**config.mk**
```make
export PLATFORM = ihp-sg13g2
export DESIGN_NAME = multicycle_control
export DESIGN_NICKNAME = d
export VERILOG_FILES = /design/src/rtl/multicycle_control.sv
export SDC_FILE = /design/constraint.sdc
export NUM_CORES = 1
export LEC_CHECK = 0
export BUFFER_PORTS_ARGS = -buffer_cell sg13g2_buf_2
export CAP_MARGIN = 30
export CORE_ASPECT_RATIO = 0.9
export CORE_UTILIZATION = 23
export CTS_BUF_LIST = sg13g2_buf_4 sg13g2_buf_8 sg13g2_buf_16
export DETAILED_ROUTE_END_ITERATION = 10
export HOLD_SLACK_MARGIN = 0.15
export PLACE_DENSITY = 0.38
export SLEW_MARGIN = 10
export SYNTH_ARGS = -nofsm -noshare
export SYNTH_HDL_FRONTEND = slang
export SYNTH_SLANG_ARGS = --single-unit
```
**constraint.sdc**
```tcl
create_clock -name clk -period 2.8 [get_ports clk]
set_input_delay 0.14 -clock clk [delete_from_list [all_inputs] [get_ports clk]]
set_output_delay 0.14 -clock clk [all_outputs]
set_load 0.01 [all_outputs]
```
**src/rtl/multicycle_control.sv**
```systemverilog
// Multicycle main control FSM: fetches, decodes and sequences ld/sd/R-type/beq
// through FETCH/DECODE/EXEC/MEM/WB, owning the PC and instruction register.
//
// Ports:
//   clk, rst                  clock, async active-high reset
//   imem_req/addr/ack/rdata   instruction fetch handshake (addr = pc)
//   dmem_req/we/ack           data access handshake (we = store)
//   alu_zero                  ALU result == 0, sampled in EXEC for beq
//   ctrl_ALU_op               00 add, 01 sub, 10 R-type (funct fields)
//   funct3/funct7/rs1/rs2/rd  instruction fields decoded from IR
//   imm                       sign-extended I/S/B immediate, else 0
//   alu_src                   ALU operand B = imm (ld/sd in EXEC)
//   reg_write, mem_to_reg     writeback strobe and source select
//   pc, retire                program counter, advance pulse
//   illegal_instr             trap flag (optional feature)
//
// Optional feature: define MULTICYCLE_CTRL_TRAP_EN to make an illegal
// opcode stop the machine in TRAP with illegal_instr held high until reset.
// Without it an illegal opcode retires as a NOP from DECODE.

module multicycle_control #(
    parameter int              XLEN     = 64,
    parameter logic [XLEN-1:0] RESET_PC = '0
) (
    input  logic            clk,
    input  logic            rst,
    output logic            imem_req,
    output logic [XLEN-1:0] imem_addr,
    input  logic            imem_ack,
    input  logic [31:0]     imem_rdata,
    output logic            dmem_req,
    output logic            dmem_we,
    input  logic            dmem_ack,
    input  logic            alu_zero,
    output logic [1:0]      ctrl_ALU_op,
    output logic [2:0]      funct3,
    output logic [6:0]      funct7,
    output logic [4:0]      rs1,
    output logic [4:0]      rs2,
    output logic [4:0]      rd,
    output logic [XLEN-1:0] imm,
    output logic            alu_src,
    output logic            reg_write,
    output logic            mem_to_reg,
    output logic [XLEN-1:0] pc,
    output logic            retire,
    output logic            illegal_instr
);

    localparam logic [6:0] OP_LOAD   = 7'b0000011;
    localparam logic [6:0] OP_STORE  = 7'b0100011;
    localparam logic [6:0] OP_REG    = 7'b0110011;
    localparam logic [6:0] OP_BRANCH = 7'b1100011;

    localparam logic [1:0] ALU_ADD = 2'b00;
    localparam logic [1:0] ALU_SUB = 2'b01;
    localparam logic [1:0] ALU_R   = 2'b10;

    typedef enum logic [2:0] {
        S_FETCH,
        S_DECODE,
        S_EXEC,
        S_MEM,
        S_WB
`ifdef MULTICYCLE_CTRL_TRAP_EN
        ,
        S_TRAP
`endif
    } state_t;

    state_t          state;
    state_t          state_n;
    logic [31:0]     ir;
    logic [31:0]     ir_n;
    logic [XLEN-1:0] pc_n;
    logic [XLEN-1:0] pc_seq;
    logic [XLEN-1:0] pc_br;
    logic            fetch_req;

    logic [6:0] opcode;
    logic       is_ld;
    logic       is_sd;
    logic       is_r;
    logic       is_beq;
    logic       is_legal;

    // ------------------------------------------------------------------
    // Instruction field decode (combinational from IR)
    // ------------------------------------------------------------------
    assign opcode = ir[6:0];
    assign funct3 = ir[14:12];
    assign funct7 = ir[31:25];
    assign rs1    = ir[19:15];
    assign rs2    = ir[24:20];
    assign rd     = ir[11:7];

    assign is_ld    = (opcode == OP_LOAD)   && (funct3 == 3'b011);
    assign is_sd    = (opcode == OP_STORE)  && (funct3 == 3'b011);
    assign is_r     = (opcode == OP_REG);
    assign is_beq   = (opcode == OP_BRANCH) && (funct3 == 3'b000);
    assign is_legal = is_ld | is_sd | is_r | is_beq;

    always_comb begin
        imm = '0;
        if (is_ld) begin
            imm = {{(XLEN-12){ir[31]}}, ir[31:20]};
        end else if (is_sd) begin
            imm = {{(XLEN-12){ir[31]}}, ir[31:25], ir[11:7]};
        end else if (is_beq) begin
            // B-type: 13-bit signed offset, bit 0 implicitly zero
            imm = {{(XLEN-13){ir[31]}}, ir[31], ir[7],
                   ir[30:25], ir[11:8], 1'b0};
        end
    end

    // Both PC successors wrap modulo 2^XLEN
    assign pc_seq = pc + XLEN'(4);
    assign pc_br  = pc + imm;

    // ------------------------------------------------------------------
    // State, PC and IR registers
    // ------------------------------------------------------------------
    always_ff @(posedge clk or posedge rst) begin
        if (rst) begin
            state <= S_FETCH;
            pc    <= RESET_PC;
            ir    <= '0;
        end else begin
            state <= state_n;
            pc    <= pc_n;
            ir    <= ir_n;
        end
    end

    // ------------------------------------------------------------------
    // Next state and datapath control
    // ------------------------------------------------------------------
    always_comb begin
        state_n     = state;
        pc_n        = pc;
        ir_n        = ir;
        fetch_req   = 1'b0;
        dmem_req    = 1'b0;
        dmem_we     = 1'b0;
        ctrl_ALU_op = ALU_ADD;
        alu_src     = 1'b0;
        reg_write   = 1'b0;
        mem_to_reg  = 1'b0;
        retire      = 1'b0;

        case (state)
            S_FETCH: begin
                fetch_req = 1'b1;
                if (imem_ack) begin
                    ir_n    = imem_rdata;
                    state_n = S_DECODE;
                end
            end

            S_DECODE: begin
                if (is_legal) begin
                    state_n = S_EXEC;
                end else begin
`ifdef MULTICYCLE_CTRL_TRAP_EN
                    state_n = S_TRAP;
`else
                    pc_n    = pc_seq;
                    retire  = 1'b1;
                    state_n = S_FETCH;
`endif
                end
            end

            S_EXEC: begin
                if (is_r) begin
                    ctrl_ALU_op = ALU_R;
                    state_n     = S_WB;
                end else if (is_beq) begin
                    ctrl_ALU_op = ALU_SUB;
                    pc_n        = alu_zero ? pc_br : pc_seq;
                    retire      = 1'b1;
                    state_n     = S_FETCH;
                end else begin
                    // ld / sd: address = rs1 + imm
                    ctrl_ALU_op = ALU_ADD;
                    alu_src     = 1'b1;
                    state_n     = S_MEM;
                end
            end

            S_MEM: begin
                dmem_req = 1'b1;
                dmem_we  = is_sd;
                if (dmem_ack) begin
                    if (is_sd) begin
                        pc_n    = pc_seq;
                        retire  = 1'b1;
                        state_n = S_FETCH;
                    end else begin
                        state_n = S_WB;
                    end
                end
            end

            S_WB: begin
                reg_write  = 1'b1;
                mem_to_reg = is_ld;
                pc_n       = pc_seq;
                retire     = 1'b1;
                state_n    = S_FETCH;
            end

`ifdef MULTICYCLE_CTRL_TRAP_EN
            S_TRAP: begin
                state_n = S_TRAP;
            end
`endif

            default: begin
                state_n = S_FETCH;
            end
        endcase
    end

    // Reset forces FETCH, so only the fetch request needs explicit gating
    // to drop during the reset pulse itself.
    assign imem_req  = fetch_req & ~rst;
    assign imem_addr = pc;

`ifdef MULTICYCLE_CTRL_TRAP_EN
    assign illegal_instr = (state == S_TRAP);
`else
    assign illegal_instr = 1'b0;
`endif

endmodule

```
**ihp-sg13g2_excerpts/config.mk**
```make
# Some lines of ihp-sg13g2/config.mk
# A value set with ?= is a default, which the design's own settings replace.
export DONT_USE_CELLS += \
sg13g2_lgcp_1 \
sg13g2_sighold \
sg13g2_slgcp_1 \
sg13g2_dfrbp_2
export IO_PLACER_V ?= Metal2
export IO_PLACER_H ?= Metal3
export CORE_MARGIN ?= 17.5
export PLACE_DENSITY ?= 0.65
export MIN_ROUTING_LAYER    ?= Metal2
export MAX_ROUTING_LAYER    ?= Metal5
```
**ihp-sg13g2_excerpts/tech.lef**
```lef
# Some lines of ihp-sg13g2/lef/sg13g2_tech.lef
LAYER Metal1
  TYPE ROUTING ;
  DIRECTION HORIZONTAL ;
  PITCH 0.42 ;
  WIDTH 0.16 ;
END Metal1
LAYER Metal2
  TYPE ROUTING ;
  DIRECTION VERTICAL ;
  PITCH 0.48 ;
  WIDTH 0.20 ;
END Metal2
LAYER Metal3
  TYPE ROUTING ;
  DIRECTION HORIZONTAL ;
  PITCH 0.42 ;
  WIDTH 0.20 ;
END Metal3
LAYER Metal4
  TYPE ROUTING ;
  DIRECTION VERTICAL ;
  PITCH 0.48 ;
  WIDTH 0.20 ;
END Metal4
LAYER Metal5
  TYPE ROUTING ;
  DIRECTION HORIZONTAL ;
  PITCH 0.42 ;
  WIDTH 0.20 ;
END Metal5
# Some lines of ihp-sg13g2/lef/sg13g2_stdcell.lef
SITE CoreSite
  CLASS CORE ;
  SIZE 0.48 BY 3.78 ;
END CoreSite
```
**ihp-sg13g2_excerpts/setRC.tcl**
```tcl
# Some lines of ihp-sg13g2/setRC.tcl
# kohm/um and pF/um, for estimates until the routed wires are extracted.
set_layer_rc -layer Metal2 -resistance 2.53519E-03 -capacitance 1.69121E-04
set_layer_rc -layer Metal3 -resistance 1.54329E-03 -capacitance 1.82832E-04
set_layer_rc -layer Metal4 -resistance 6.31424E-04 -capacitance 1.66454E-04
set_layer_rc -layer Metal5 -resistance 6.84051E-04 -capacitance 8.57431E-05
set_wire_rc -signal -resistance 2.07259E-03 -capacitance 1.73072E-04
set_wire_rc -clock -resistance 2.48603E-03 -capacitance 1.44812E-04
```
**ihp-sg13g2_excerpts/cells.lib**
```liberty
/* Excerpt of the cell library that the flow read, with its values unchanged. Cells: for some kinds
   of gate, the type with the most total area after synthesis of run 1. It also covers part of the
   worst setup path after synthesis of run 1. Some of that path's arcs have their delay table, with
   only the index points near the path's slews and loads. Where several tables fit an arc's edges,
   the slowest sets its delay; tables that set no delay on this path are left out. Everything else
   is left out. */
/* ihp-sg13g2/lib/sg13g2_stdcell_typ_1p20V_25C.lib */
library (sg13g2_stdcell_typ_1p20V_25C) {
  delay_model : table_lookup;
  capacitive_load_unit (1,pf);
  leakage_power_unit : "1pW";
  time_unit : "1ns";
  voltage_unit : "1V";
  nom_temperature : 25;
  nom_voltage : 1.2;
  operating_conditions (sg13g2_stdcell_typ_1p20V_25C) {
    process : 1;
    temperature : 25;
    voltage : 1.2;
  }
  lu_table_template (TIMING_DELAY_7x7ds1) {
    variable_1 : input_net_transition;
    variable_2 : total_output_net_capacitance;
  }
  cell (sg13g2_a21o_1) {
    area : 12.7008;
    pin (X) {
      direction : "output";
      function : "((A1*A2)+B1)";
      timing () {
        related_pin : "B1";
        timing_sense : positive_unate;
        timing_type : combinational;
        when : "(A1 * !A2)";
        cell_fall (TIMING_DELAY_7x7ds1) {
          index_1 ("0.0186, 0.0966");
          index_2 ("0.001, 0.0234");
          values ( \
            "0.0901402, 0.154753", \
            "0.12255, 0.187535" \
          );
        }
      }
    }
    pin (A1) {
      direction : "input";
      capacitance : 0.00271758;
    }
    pin (A2) {
      direction : "input";
      capacitance : 0.00280734;
    }
    pin (B1) {
      direction : "input";
      capacitance : 0.00263163;
    }
  }
  cell (sg13g2_buf_1) {
    area : 7.2576;
    cell_leakage_power : 110.317;
    pin (X) {
      direction : "output";
      function : "A";
    }
    pin (A) {
      direction : "input";
      capacitance : 0.00226339;
    }
  }
  cell (sg13g2_buf_4) {
    area : 14.5152;
    pin (X) {
      direction : "output";
      function : "A";
      timing () {
        related_pin : "A";
        timing_sense : positive_unate;
        timing_type : combinational;
        cell_rise (TIMING_DELAY_7x7ds1) {
          index_1 ("0.0186, 0.0966, 0.174, 0.3294");
          index_2 ("0.001, 0.0936");
          values ( \
            "0.0708627, 0.146472", \
            "0.112562, 0.189354", \
            "0.142069, 0.221334", \
            "0.186016, 0.270647" \
          );
        }
      }
    }
    pin (A) {
      direction : "input";
      capacitance : 0.00370215;
    }
  }
  cell (sg13g2_dfrbpq_1) {
    area : 48.9888;
    cell_leakage_power : 510.516;
    pin (Q) {
      direction : "output";
      function : "IQ";
      timing () {
        related_pin : "CLK";
        timing_sense : non_unate;
        timing_type : rising_edge;
        cell_fall (TIMING_DELAY_7x7ds1) {
          index_1 ("0.0186, 0.0966");
          index_2 ("0.001, 0.0234, 0.039");
          values ( \
            "0.154285, 0.209118, 0.243731", \
            "0.191894, 0.246853, 0.281603" \
          );
        }
      }
    }
    pin (CLK) {
      direction : "input";
      capacitance : 0.00276968;
    }
    pin (D) {
      direction : "input";
      capacitance : 0.00141962;
    }
    pin (RESET_B) {
      direction : "input";
      capacitance : 0.00508666;
    }
    ff (IQ,IQN) {
      clear : "RESET_B'";
      clocked_on : "CLK";
      next_state : "D";
    }
  }
  cell (sg13g2_mux2_1) {
    area : 18.144;
    cell_leakage_power : 246.339;
    pin (X) {
      direction : "output";
      function : "(!S*A0)+(S*A1)";
      timing () {
        related_pin : "S";
        timing_sense : negative_unate;
        timing_type : combinational;
        when : "(A0 * !A1)";
        cell_fall (TIMING_DELAY_7x7ds1) {
          index_1 ("0.0186, 0.0966, 0.174");
          index_2 ("0.001, 0.0234");
          values ( \
            "0.138607, 0.204684", \
            "0.171992, 0.237997", \
            "0.193266, 0.259153" \
          );
        }
      }
    }
    pin (A0) {
      direction : "input";
      capacitance : 0.00278055;
    }
    pin (A1) {
      direction : "input";
      capacitance : 0.00288461;
    }
    pin (S) {
      direction : "input";
      capacitance : 0.00505031;
    }
  }
  cell (sg13g2_nand2b_1) {
    area : 9.072;
    pin (Y) {
      direction : "output";
      function : "!(!A_N*B)";
      timing () {
        related_pin : "A_N";
        timing_sense : positive_unate;
        timing_type : combinational;
        cell_fall (TIMING_DELAY_7x7ds1) {
          index_1 ("0.0186, 0.0966");
          index_2 ("0.001, 0.0234");
          values ( \
            "0.0626503, 0.158686", \
            "0.0948581, 0.191487" \
          );
        }
      }
    }
    pin (A_N) {
      direction : "input";
      capacitance : 0.00224218;
    }
    pin (B) {
      direction : "input";
      capacitance : 0.00302537;
    }
  }
  cell (sg13g2_o21ai_1) {
    area : 9.072;
    cell_leakage_power : 126.64;
    pin (Y) {
      direction : "output";
      function : "!((A1+A2)*B1)";
    }
    pin (A1) {
      direction : "input";
      capacitance : 0.00337155;
    }
    pin (A2) {
      direction : "input";
      capacitance : 0.0033406;
    }
    pin (B1) {
      direction : "input";
      capacitance : 0.00320963;
    }
  }
  cell (sg13g2_or3_1) {
    area : 12.7008;
    pin (X) {
      direction : "output";
      function : "(A+B+C)";
      timing () {
        related_pin : "A";
        timing_sense : positive_unate;
        timing_type : combinational;
        cell_fall (TIMING_DELAY_7x7ds1) {
          index_1 ("0.0186, 0.0966");
          index_2 ("0.001, 0.0234");
          values ( \
            "0.132965, 0.207909", \
            "0.159973, 0.235072" \
          );
        }
      }
    }
    pin (A) {
      direction : "input";
      capacitance : 0.00259423;
    }
    pin (B) {
      direction : "input";
      capacitance : 0.00252763;
    }
    pin (C) {
      direction : "input";
      capacitance : 0.00240308;
    }
  }
  cell (sg13g2_xnor2_1) {
    area : 14.5152;
    pin (Y) {
      direction : "output";
      function : "!(A^B)";
      timing () {
        related_pin : "B";
        timing_sense : positive_unate;
        timing_type : combinational;
        when : "A";
        cell_rise (TIMING_DELAY_7x7ds1) {
          index_1 ("0.0186, 0.0966");
          index_2 ("0.001, 0.0234");
          values ( \
            "0.0680719, 0.134896", \
            "0.100331, 0.168662" \
          );
        }
      }
    }
    pin (A) {
      direction : "input";
      capacitance : 0.00562179;
    }
    pin (B) {
      direction : "input";
      capacitance : 0.00508831;
    }
  }
}
```
# Yosys cells after proc, flatten, opt, wreduce, memory -nomap -nowiden
# Cells that the tools add are included.
# Widths: inputs -> output; s select.
# totals
out_inout_bits	227
input_bits	37
register_bits	99
elab_cells	68
# classes
n_addsub	2
bitwise_logic	5
reduce_logical	9
n_eq_ne	15
n_mux	34
# op_table
operator	n
$mux 64	9
$pmux 64 s4	1
$add 64x3->64 const B	1
$add 64x64->64	1
$eq 7x6->1 const B	2
$mux 1	14
$mux 3	4
$ne 2x2->1 const B	6
$pmux 3 s4	1
$eq 3x2->1 const B	3
$mux 2	4
$eq 7x2->1 const B	1
$eq 7x7->1 const B	1
$logic_not 3->1	2
$reduce_and 6->1	1
$pmux 1 s4	1
$reduce_and 2->1	2
$reduce_bool 4->1	1
$eq 3x1->1 const B	1
$eq 3x3->1 const B	1
$logic_and 1x1->1	3
$or 1x1->1	3
$and 1x1->1	1
$not 1->1	1

# Depth between registers and ports, before layout
# Gate-level depths: netlist of run 1.
# depth
depth_word	10
ltp_mapped	17
ltp_nobuf	13

# Least setup slack after synthesis of run 1
# Ideal clock, no wire load.
# synth_timing
path_type	reg2reg
startpoint	register ir[13]
endpoint	register pc[41], in the netlist imem_addr[41]
stages_incl_launch_ff	17
arrival_ps	2003
path_buffers	5
path_slack_ps	669
path_cell_list	dfrbpq_1 -> buf_8 -> nand2b_1 -> o21ai_1 -> buf_8 -> a21oi_2 -> or3_1 -> buf_4 -> a221oi_1 -> a21oi_1 -> a21o_1 -> buf_8 -> a221oi_1 -> buf_4 -> mux2_1 -> o21ai_1 -> xnor2_1
# synth_between
elab_chain_len	10
# synth_rtl
item	line_no	rtl
start, declared	73	logic [31:0] ir;
start signal, assigned	131	ir <= ir_n;
$logic_not 3->1	100	assign is_beq = (opcode == OP_BRANCH) && (funct3 == 3'b000);
$logic_and 1x1->1	100	
$mux 64	109	end else if (is_beq) begin
$mux 64	107	end else if (is_sd) begin
$mux 64	105	if (is_ld) begin
$add 64x64->64	118	assign pc_br = pc + imm;
$mux 64	180	pc_n = alu_zero ? pc_br : pc_seq;
$mux 64	178	end else if (is_beq) begin
$mux 64	175	if (is_r) begin
$pmux 64 s4	151	case (state)
end signal, assigned	130	pc <= pc_n;
end, declared	45	output logic [XLEN-1:0] pc,
# Several ways; a longest one is shown, not always the timed one. The select of a mux whose other input is x is not followed.
# A chain may end at the register's enable or synchronous reset.

# Worst setup path in the final report of run 1
# layout_timing
startpoint	register ir[13]
endpoint	register pc[18], in the netlist imem_addr[18]
# Same word-level chain as after synthesis.

# The excerpt's cells in the synthesized netlist of run 1
# synth_cells_by_type
cell	n	total_area_um2
dfrbpq_1	99	4849.9
buf_1	219	1589.4
mux2_1	59	1070.5
o21ai_1	91	825.6
xnor2_1	45	653.2
a21o_1	22	279.4
nand2b_1	26	235.9
buf_4	15	217.7
or3_1	12	152.4
types not in the excerpt (32)	801	7857.3
total	1389	17731.2

# Slew, load and delay along the worst setup path after synthesis of run 1
# Ideal clock, no wire load.
# synth_launch
path_type	reg2reg
launch_clock_arrival_ns	0.0000
# synth_path_arcs
cell	arc	edges	input_transition_ns	fanout	load_pF	cell_delay_ns	out_arrival_ns
dfrbpq_1	CLK->Q	rise->fall	0.0000	2	0.0107	0.1689	0.1689
buf_8	A->X	fall->fall	0.0422	8	0.0243	0.0825	0.2515
nand2b_1	A_N->Y	fall->fall	0.0254	2	0.0091	0.1004	0.3518
o21ai_1	A1->Y	fall->rise	0.0673	1	0.0087	0.1394	0.4912
buf_8	A->X	rise->rise	0.1259	9	0.0400	0.1186	0.6099
a21oi_2	A1->Y	rise->fall	0.0378	2	0.0056	0.0530	0.6629
or3_1	A->X	fall->fall	0.0398	1	0.0036	0.1488	0.8117
buf_4	A->X	fall->fall	0.0359	5	0.0138	0.0796	0.8914
a221oi_1	A1->Y	fall->rise	0.0263	2	0.0062	0.1561	1.0475
a21oi_1	A2->Y	rise->fall	0.1468	2	0.0054	0.1066	1.1541
a21o_1	B1->X	fall->fall	0.0655	1	0.0084	0.1311	1.2852
buf_8	A->X	fall->fall	0.0436	6	0.0167	0.0805	1.3657
a221oi_1	A1->Y	fall->rise	0.0227	1	0.0039	0.1339	1.4996
buf_4	A->X	rise->rise	0.1191	6	0.0279	0.1436	1.6433
mux2_1	S->X	rise->fall	0.0484	1	0.0033	0.1581	1.8013
o21ai_1	A1->Y	fall->rise	0.0368	1	0.0051	0.1024	1.9038
xnor2_1	B->Y	rise->rise	0.0906	1	0.0014	0.0991	2.0029
# synth_capture
arrival_ns	2.0029
t_required_ns	2.6723
path_slack_ns	0.6694

==> flow_summary_export.csv, run 1 <==
group,metric,value,unit
timing,finalWorstSetupSlack,235.8,ps
yosys,ys_seq_elements,99,
detailed_routing,vias,10470,
min_path,hp-class,"input port to register",
detailed_routing,drc,0,
yosys,syn_avg_cell_area,12.77,sq um
setup_path,cp.arrival,2660,ps
power,ir_drop,13870,uV
setup_path,crit_start,"ir[13]$_DFFE_PP0P_",
yosys,synth_cells,1389,
setup_path,crit_type,"register to register",
timing,tightest_slew,405.1,ps
detailed_routing,via_per_inst,6.410,
yosys,yosys_warnings,1,
setup_path,cp-end-kind,"register",
clock_tree,cts.htree.levels,4,
die,die_h,298.4,microns
global_route,grt_overflow,0,
clock_tree,cts_made_buffers,17,
clock_tree,cts_max_path_buffers,2,
yosys,synthTopCellsByArea,"dfrbpq_1, buf_1, mux2_1",
global_route,grt_usage,7.779,%
setup_path,crit_top_cell,"o21ai_1",
die,die-area,97780,sq um
setup_path,slowest_stage,"a22oi_1",
detailed_routing,drtIter0Drc,555,
placed_design,hpwl,49090,microns
min_path,hp-start,"imem_ack",
die,core-area,76240,sq um
yosys,ys.flop_type,"dfrbpq_1",
min_path,min_path_cells,4,
clock_tree,clk_latency,230,ps
yosys,yosys.cell_count.top_type,"buf_1",
timing,rsz0062_at_grt,"no",
timing,maxSlewViolCount,0,
yosys,synthesis.nets,1426,
die,die_w,327.7,microns
cells_and_area,fin_nets,1659,
clock_tree,cts_sinks,99,
clock_tree,root_buffer,"buf_16",
cells_and_area,n_antenna_cell,0,
placed_design,gp_congestion,0.4823,
placed_design,dp_slack,148.8,ps
cells_and_area,nFillCells,5433,
placed_design,portBuffers,262,
detailed_routing,drt_pass1_iterations,4,
global_route,antenna_found_initial,0,
clock_tree,cts_tree,"done",
setup_path,cp_data_required_time,2900,ps
yosys,syn-cell-area,17730,sq um
timing,drv_fanout,1,
run,cap_violations,0,
timing,final.min_clock_period,2564,ps
die,taps,0,
timing,finalHoldViolCount,0,
die,rows,69,
setup_path,critPathMaxStageDelay,250,ps
global_route,grt_max_degree,17,
yosys,synth_top_area_share,27.35,%
yosys,synth_common_cells,"buf_1, dfrbpq_1, o21ai_1, nor2_1, nand2_1",
min_path,hold_path_end,"state[2]$_DFFE_PP0P_",
timing,fin_setup_tns,0,ps
power,power_density,320.5,nW/um^2
detailed_routing,wirelength,59100,microns
yosys,synth.distinct_cells,41,
timing,min_period_over_period,91.58,%
clock_tree,path_clk_slew,30,ps
setup_path,r2r_start,"ir[13]$_DFFE_PP0P_",
setup_path,cp-start-kind,"register",
setup_path,reg2reg_depth,14,
global_route,grt_pass1_wl,85990,microns
cells_and_area,drive_gt1_share,20.82,%
setup_path,crit_path_max_fanout,8,
yosys,seq_area_frac_synth,27.35,%
die,start_util,23.26,%
setup_path,reg2reg_setup_slack,240,ps
die,io_pins,264,
setup_path,reg2reg_to,"imem_addr[18]$_DFFE_PP0P_",
yosys,yosys.area.top_type,"dfrbpq_1",
detailed_routing,drt.antenna.violating_nets,0,
timing,setup_viol,0,
outcome,status,"complete, but fails checks",
outcome,violations,"max-fanout violations",
setup_path,cp_cell_sequence,"nand2b_1 > o21ai_1 > buf_1 > buf_1 > and4_1 > a22oi_1 > a22oi_1 > o21ai_1 > o21ai_1 > buf_2 > a21oi_1 > nor3_1 > or3_1 > nand4_1",
timing,maxSlewHeadroom,83.84,%
global_route,grt_pass1_vias,11020,
timing,skew,4.010,ps
power,leakage,3536,nW
timing,holdWs,230.5,ps
detailed_routing,wl_per_cell,36.19,microns
cells_and_area,syn2layout_area_growth,16.61,%
timing,timing.fmax,390.0,MHz
==> per-stage QoR <==
step           total power, mW  instances  cell area, sq um  util [%]
2_1_floorplan            4.397       1389             17730         -
3_3_place_gp             5.219       1565             19240     25.24
3_5_place_dp             5.223       1565             19240     25.24
4_1_cts                  6.680       1628             20620     27.04
5_1_grt                  7.038       1633             20680     27.12
6_report                 6.627       1633             20680     27.12
==> worst max-delay path, delay by kind of cell, from the launching register on <==
| family | cells | cell delay [ps] |
|---|---|---|
| AO/OA/AOI/OAI | 6 | 990 |
| flip-flops | 1 | 220 |
| buffers and inverters | 3 | 480 |
| AND/OR/NAND/NOR | 5 | 740 |
==> layout by cell type (no fill, tap or decap), types with 52 or more instances in the layout <==
master	n
nand2_1	81
o21ai_1	91
buf_2	279
buf_1	181
dfrbpq_1	98
mux2_1	59
nand3_1	73
nor2_1	88
inv_1	59
a21oi_1	60
nor3_1	52
==> cell type report <==
| cell class | count | area [sq um] | area share (%) |
|---|---|---|---|
| clock buffers | 17 | 771.1 | 3.729 |
| clock inverters | 13 | 70.76 | 0.3422 |
| inverters | 48 | 264.9 | 1.281 |
| multi-input cells | 956 | 10220 | 49.40 |
| flip-flops and latches | 99 | 4852 | 23.46 |
| tie cells | 1 | 7.258 | 0.03510 |
| repair buffers | 499 | 4496 | 21.74 |
==> flip-flops by register name (all words and copies together) (netlist names) <==
signal     count
ir            32
state          3
imem_addr     64
==> power breakdown <==
part           switching [mW]  internal, mW  total, mW
sequential              0.346          2.46       2.80
combinational            1.39          1.02       2.41
clock                   0.515         0.891       1.41
==> worst max path at each step <==
stage / endpoint / slack, ps / cells past startpoint
3_3_place_gp: imem_addr[22]$_DFFE_PP0P_ / 180 / 14
4_1_cts: imm[36] / 10 / 14
5_1_grt: imem_addr[50]$_DFFE_PP0P_ / 8 / 15
6_report: imem_addr[18]$_DFFE_PP0P_ / 240 / 14
2_1_floorplan: imem_addr[41]$_DFFE_PP0P_ / 670 / 16
3_5_place_dp: imem_addr[24]$_DFFE_PP0P_ / 150 / 14
==> per-layer routing <==
layer / global-route usage, % / part of all wire, % / wire length, microns
Metal2: 18.11 / 51 / 30330
Metal3: 13.34 / 47 / 27620
Metal4: 0.06514 / 2.0 / 1153
Metal5: 0 / 0 / 0
==> cell families after synthesis <==
group | Yosys count | share of synthesized area, %
AOI/OAI and AO/OA | 229 | 13.39
and+or+nand+nor | 605 | 32.96
xor gates and xnor gates | 62 | 5.075
other | 1 | 0.04093
muxes | 60 | 6.150
DFF | 99 | 27.35
buffers and inverters | 333 | 15.03
==> timing repair <==
action	4_1_cts	5_1_grt
endpoints found under the setup margin	8	35
endpoints found under the hold margin	32	0
hold buffers	32	0
gates resized for setup	1	7
setup buffers	1	5
pin swaps	1	5
Power figures use the tool's default switching activity.
==> inputs of run 2 (changes only) <==
Settings changed: PLACE_DENSITY 0.38 to 0.39.
Clock period 2.8 ns to 2.1 ns, I/O delays scaled along.
==> flow_summary_export.csv, run 2 (synthesis gave the netlist of run 1 again) <==
group,metric,value,unit
timing,maxSlewViolCount,0,
setup_path,slowest_stage,"or4_1",
timing,finalWorstSetupSlack,-282.1,ps
die,start_util,23.26,%
setup_path,cp.arrival,2490,ps
power,leakage,3347,nW
clock_tree,root_buffer,"buf_16",
cells_and_area,final_cell_mix,"buf_1, buf_2, dfrbpq_1",
cells_and_area,final_common_cell,"buf_1",
min_path,min_path_cells,5,
setup_path,reg2reg_setup_slack,-280,ps
cells_and_area,fin_nets,2010,
die,rows,69,
clock_tree,cts_tree,"done",
timing,tightest_slew,407.2,ps
cells_and_area,final_util,32.31,%
clock_tree,cts.htree.levels,4,
setup_path,cp-start-kind,"register",
detailed_routing,wl_per_cell,31.83,microns
timing,finalHoldViolCount,0,
cells_and_area,register_area,4857,sq um
setup_path,reg2reg_to,"imem_addr[19]$_DFFE_PP0P_",
clock_tree,cts_sinks,99,
outcome,violations,"max-fanout violations, negative setup slack",
detailed_routing,top_layer,"Metal5",
setup_path,cp_data_required_time,2210,ps
cells_and_area,drive_gt1_share,26.56,%
timing,drv_fanout,1,
detailed_routing,drt_pass1_iterations,5,
timing,maxSlewHeadroom,83.76,%
die,taps,0,
detailed_routing,drt.antenna.violating_nets,0,
clock_tree,path_clk_slew,30,ps
setup_path,crit_start,"ir[13]$_DFFE_PP0P_",
detailed_routing,drc,0,
die,die_w,327.7,microns
detailed_routing,vias,11640,
setup_path,cp_cell_sequence,"buf_2 > nand3b_1 > o21ai_1 > buf_4 > buf_2 > a21oi_2 > or3_1 > a221oi_1 > buf_2 > a21oi_2 > a21o_2 > buf_1 > a221oi_1 > buf_2 > xnor2_1 > or4_1 > nand4_1",
setup_path,endpoint,"imem_addr[19]$_DFFE_PP0P_",
placed_design,hpwl,52110,microns
setup_path,crit_path_max_fanout,5,
placed_design,portBuffers,262,
clock_tree,clk_latency,230,ps
timing,holdWs,280.6,ps
setup_path,reg2reg_depth,17,
power,ir_drop,13860,uV
global_route,grt_max_degree,17,
cells_and_area,multi_input_area,10520,sq um
global_route,grt_overflow,0,
die,io_pins,264,
die,core-area,76240,sq um
setup_path,r2r_start,"ir[13]$_DFFE_PP0P_",
setup_path,crit_type,"register to register",
clock_tree,cts_max_path_buffers,2,
cells_and_area,syn2layout_area_growth,38.93,%
timing,skew,5.697,ps
cells_and_area,n_antenna_cell,0,
cells_and_area,nFillCells,5261,
clock_tree,cts_made_buffers,17,
global_route,grt_pass1_wl,92210,microns
min_path,hp-class,"input port to register",
power,power_density,407.7,nW/um^2
timing,setup_viol,54,
timing,rsz0062_at_grt,"yes",
detailed_routing,drtIter0Drc,629,
cells_and_area,largest_reg_flops,64,
global_route,grt_pass1_vias,12230,
die,die-area,97780,sq um
setup_path,crit_top_cell,"buf_2",
run,cap_violations,0,
die,die_h,298.4,microns
timing,final.min_clock_period,2382,ps
detailed_routing,wl_metal2,32440,microns
timing,min_period_over_period,113.4,%
setup_path,cp-end-kind,"register",
global_route,grt_usage,8.311,%
detailed_routing,via_per_inst,5.869,
placed_design,gp_congestion,0.4929,
setup_path,critPathMaxStageDelay,220,ps
detailed_routing,wl_metal4,1645,microns
outcome,status,"complete, but fails checks",
detailed_routing,dr_wl_metal3,29070,microns
detailed_routing,wirelength,63160,microns
power,p_total,10.04,mW
timing,timing.fmax,419.8,MHz
global_route,antenna_found_initial,0,
run 2: metrics by stage:
step	setup slack, ps	instances	area, sq um	TNS, ps
2_1_floorplan	-24.84	1389	17730	-24.84
3_3_place_gp	-378.1	1844	21650	-12660
3_5_place_dp	-415.0	1844	21650	-15300
4_1_cts	-274.0	1973	24210	-9940
5_1_grt	-462.9	1984	24640	-19390
6_report	-282.1	1984	24640	-9972
run 2: worst min-delay path by stage:
stage	startpoint	slack, ps	endpoint
6_report	dmem_ack	280	state[0]$_DFFE_PP0P_
5_1_grt	dmem_ack	270	state[0]$_DFFE_PP0P_
4_1_cts	dmem_ack	210	state[0]$_DFFE_PP0P_
3_3_place_gp	imem_addr[63]$_DFFE_PP0P_	300	imem_addr[63]$_DFFE_PP0P_
2_1_floorplan	imem_rdata[31]	240	ir[31]$_DFFE_PP0P_
3_5_place_dp	imem_addr[63]$_DFFE_PP0P_	300	imem_addr[63]$_DFFE_PP0P_
run 2: area by class of cell:
cell class                      count  area share, %
Sequential cell                    99          19.72
Multi-Input combinational cell    956          42.72
Timing Repair Buffer              850          32.99
Inverter                           48          1.127
Clock inverter                     13         0.2872
Clock buffer                       17          3.130
Tie cell                            1        0.02946
run 2: power by group:
part / switching, mW / internal (mW)
combinational: 2.33 / 2.24
clock: 0.687 / 1.19
sequential: 0.312 / 3.28
total: 3.33 / 6.71
run 2: per-layer routing:
metal | vias up | global-route usage [%]
Metal5 | - | 0
Metal4 | 4 | 0.1433
Metal3 | 247 | 14.09
Metal2 | 5439 | 19.47
Metal1 | 5954 | -
run 2: what timing repair did:
item | in CTS | in global routing
gates resized for setup | 108 | 51
endpoints found under the setup margin | 95 | 85
hold buffers | 34 | 0
setup buffers | 71 | 21
gates cloned | 0 | 0
pin swaps | 84 | 54
hold endpoints to repair | 33 | 0
run 2: critical path, delay by kind of cell (launching register included):
| family | cells | cell delay, ps |
|---|---|---|
| AOI/OAI and AO/OA | 6 | 710 |
| xor gates and xnor gates | 1 | 120 |
| buffers and inverters | 6 | 710 |
| and+or+nand+nor | 4 | 520 |
| DFF | 1 | 190 |
==> inputs of run 3 (changes only) <==
Settings changed: BUFFER_PORTS_ARGS -buffer_cell sg13g2_buf_2 to not set, DONT_BUFFER_PORTS set to 1, PLACE_DENSITY 0.39 to 0.35.
==> flow_summary_export.csv, run 3 (synthesis gave the netlist of run 1 again) <==
group,metric,value,unit
detailed_routing,wl_metal2,31060,microns
setup_path,cp.arrival,2540,ps
setup_path,cp_data_required_time,2220,ps
global_route,grt_overflow,0,
die,core-area,76240,sq um
clock_tree,root_buffer,"buf_16",
cells_and_area,final_util,29.67,%
detailed_routing,wl_per_cell,33.76,microns
clock_tree,cts_made_buffers,17,
global_route,antenna_found_initial,0,
detailed_routing,drc,0,
clock_tree,cts_tree,"done",
die,die_w,327.7,microns
global_route,grt_usage,8.073,%
power,p_seq_share,39.3,%
outcome,status,"complete, but fails checks",
die,taps,0,
outcome,violations,"max-fanout violations, negative setup slack",
placed_design,hpwl,49050,microns
detailed_routing,via_per_inst,6.130,
power,netSwitchingPower,3.132,mW
timing,rsz0062_at_grt,"yes",
setup_path,crit_path_max_fanout,4,
detailed_routing,drt_pass1_iterations,4,
clock_tree,clk_latency,240,ps
die,rows,69,
detailed_routing,dr_wl_metal3,28440,microns
detailed_routing,drtIter0Drc,565,
setup_path,cp-start-kind,"register",
cells_and_area,final_cell_mix,"buf_1, dfrbpq_1, buf_2",
detailed_routing,vias,10960,
timing,maxSlewViolCount,0,
timing,drv_fanout,1,
power,p_comb_share,40.8,%
clock_tree,path_clk_slew,30,ps
timing,setup_viol,55,
timing,final.min_clock_period,2425,ps
timing,tightest_slew,374.2,ps
clock_tree,cts_sinks,99,
timing,timing.fmax,412.4,MHz
timing,min_period_over_period,115.5,%
cells_and_area,fin_nets,1814,
timing,skew,7.849,ps
placed_design,portBuffers,0,
detailed_routing,drt.antenna.violating_nets,0,
run,cap_violations,0,
die,die_h,298.4,microns
cells_and_area,syn2layout_area_growth,27.59,%
setup_path,cp-end-kind,"register",
die,start_util,23.26,%
detailed_routing,wl_metal4,868,microns
global_route,grt_max_degree,17,
placed_design,gp_congestion,0.4809,
setup_path,crit_type,"register to register",
die,io_pins,264,
power,swShare,33.67,%
clock_tree,cts_max_path_buffers,2,
clock_tree,cts.htree.levels,4,
die,die-area,97780,sq um
power,leakage,3440,nW
global_route,grt_pass1_vias,11590,
power,power_density,411.2,nW/um^2
timing,finalHoldViolCount,0,
cells_and_area,largest_reg_flops,64,
cells_and_area,final_common_cell,"buf_1",
global_route,grt_pass1_wl,88800,microns
power,ir_drop,11240,uV
min_path,hp-class,"input port to register",
timing,maxSlewHeadroom,85.07,%
timing,finalWorstSetupSlack,-324.7,ps
power,p_total,9.303,mW
detailed_routing,wirelength,60360,microns
power,p_int,6.168,mW
cells_and_area,drive_gt1_share,15.38,%
cells_and_area,n_antenna_cell,0,
setup_path,reg2reg_setup_slack,-320,ps
power,power_frac_clock,19.9,%
run 3: stage by stage:
stage / area [sq um] / cells / hold slack [ps] / TNS [ps] / worst slack [ps]
final: 22620 / 1788 / 220.6 / -12580 / -324.7
after global routing: 22620 / 1788 / 217.0 / -22270 / -552.9
after CTS: 21990 / 1760 / 157.6 / -8684 / -268.9
after detailed placement: 19540 / 1617 / 237.4 / -13460 / -431.1
after global placement: 19540 / 1617 / 238.0 / -11760 / -416.3
after floorplan: 17730 / 1389 / 236.3 / -24.84 / -24.84
run 3: per-layer routing:
metal | global-route usage [%] | share of wire, %
Metal2 | 18.79 | 51
Metal3 | 13.90 | 47
Metal4 | 0 | 1.4
Metal5 | 0 | 0
run 3: power by group through the flow:
stage                     Sequential (mW)  Clock, mW  Combinational (mW)
after floorplan                      3.54          0                2.32
after global placement               3.68          0                3.45
after detailed placement             3.68          0                3.45
after CTS                            3.68       1.90                3.70
after global routing                 3.72       1.97                4.21
final                                3.66       1.85                3.80
run 3: path summary, 6_finish.rpt:
| path | from | endpoint | depth (start not counted) |
|---|---|---|---|
| setup / recovery | ir[12]$_DFFE_PP0P_ | imem_addr[19]$_DFFE_PP0P_ | 18 |
| hold / removal | dmem_ack | state[0]$_DFFE_PP0P_ | 4 |
| setup reg to reg | ir[12]$_DFFE_PP0P_ | imem_addr[19]$_DFFE_PP0P_ | 18 |
| hold reg to reg | imem_addr[24]$_DFFE_PP0P_ | imem_addr[24]$_DFFE_PP0P_ | 1 |
| max in group asynchronous | rst | ir[29]$_DFFE_PP0P_ | 5 |
| min in group asynchronous | rst | imem_addr[40]$_DFFE_PP0P_ | 2 |
run 3: critical path, cell delays in order, from the launching register on:
cell and delay (ps):
dfrbpq_2 190, buf_1 70, nand3b_1 110, buf_2 120, nand2b_1 100, and2_1 100
a221oi_1 190, a21o_2 190, buf_8 80, a221oi_1 90, buf_1 100, buf_2 90
or2_2 140, a221oi_1 190, buf_2 130, buf_2 80, xnor2_1 90, or4_1 220
nand4_1 40
run 3: layout make-up:
class	count	area, sq um
repair buffers	654	6125
clock buffers	17	771.1
flip-flops and latches	99	4859
inverters	48	266.7
clock inverters	13	70.76
tie cells	1	7.258
fillers	5354	53620
multi-input cells	956	10520
run 3: what timing repair did:
| action | CTS | global route |
|---|---|---|
| resized for setup | 82 | 71 |
| endpoints found under the setup margin | 88 | 86 |
| endpoints found under the hold margin | 34 | 0 |
| hold buffers | 35 | 0 |
| setup buffers | 83 | 41 |
| pin swaps | 72 | 81 |
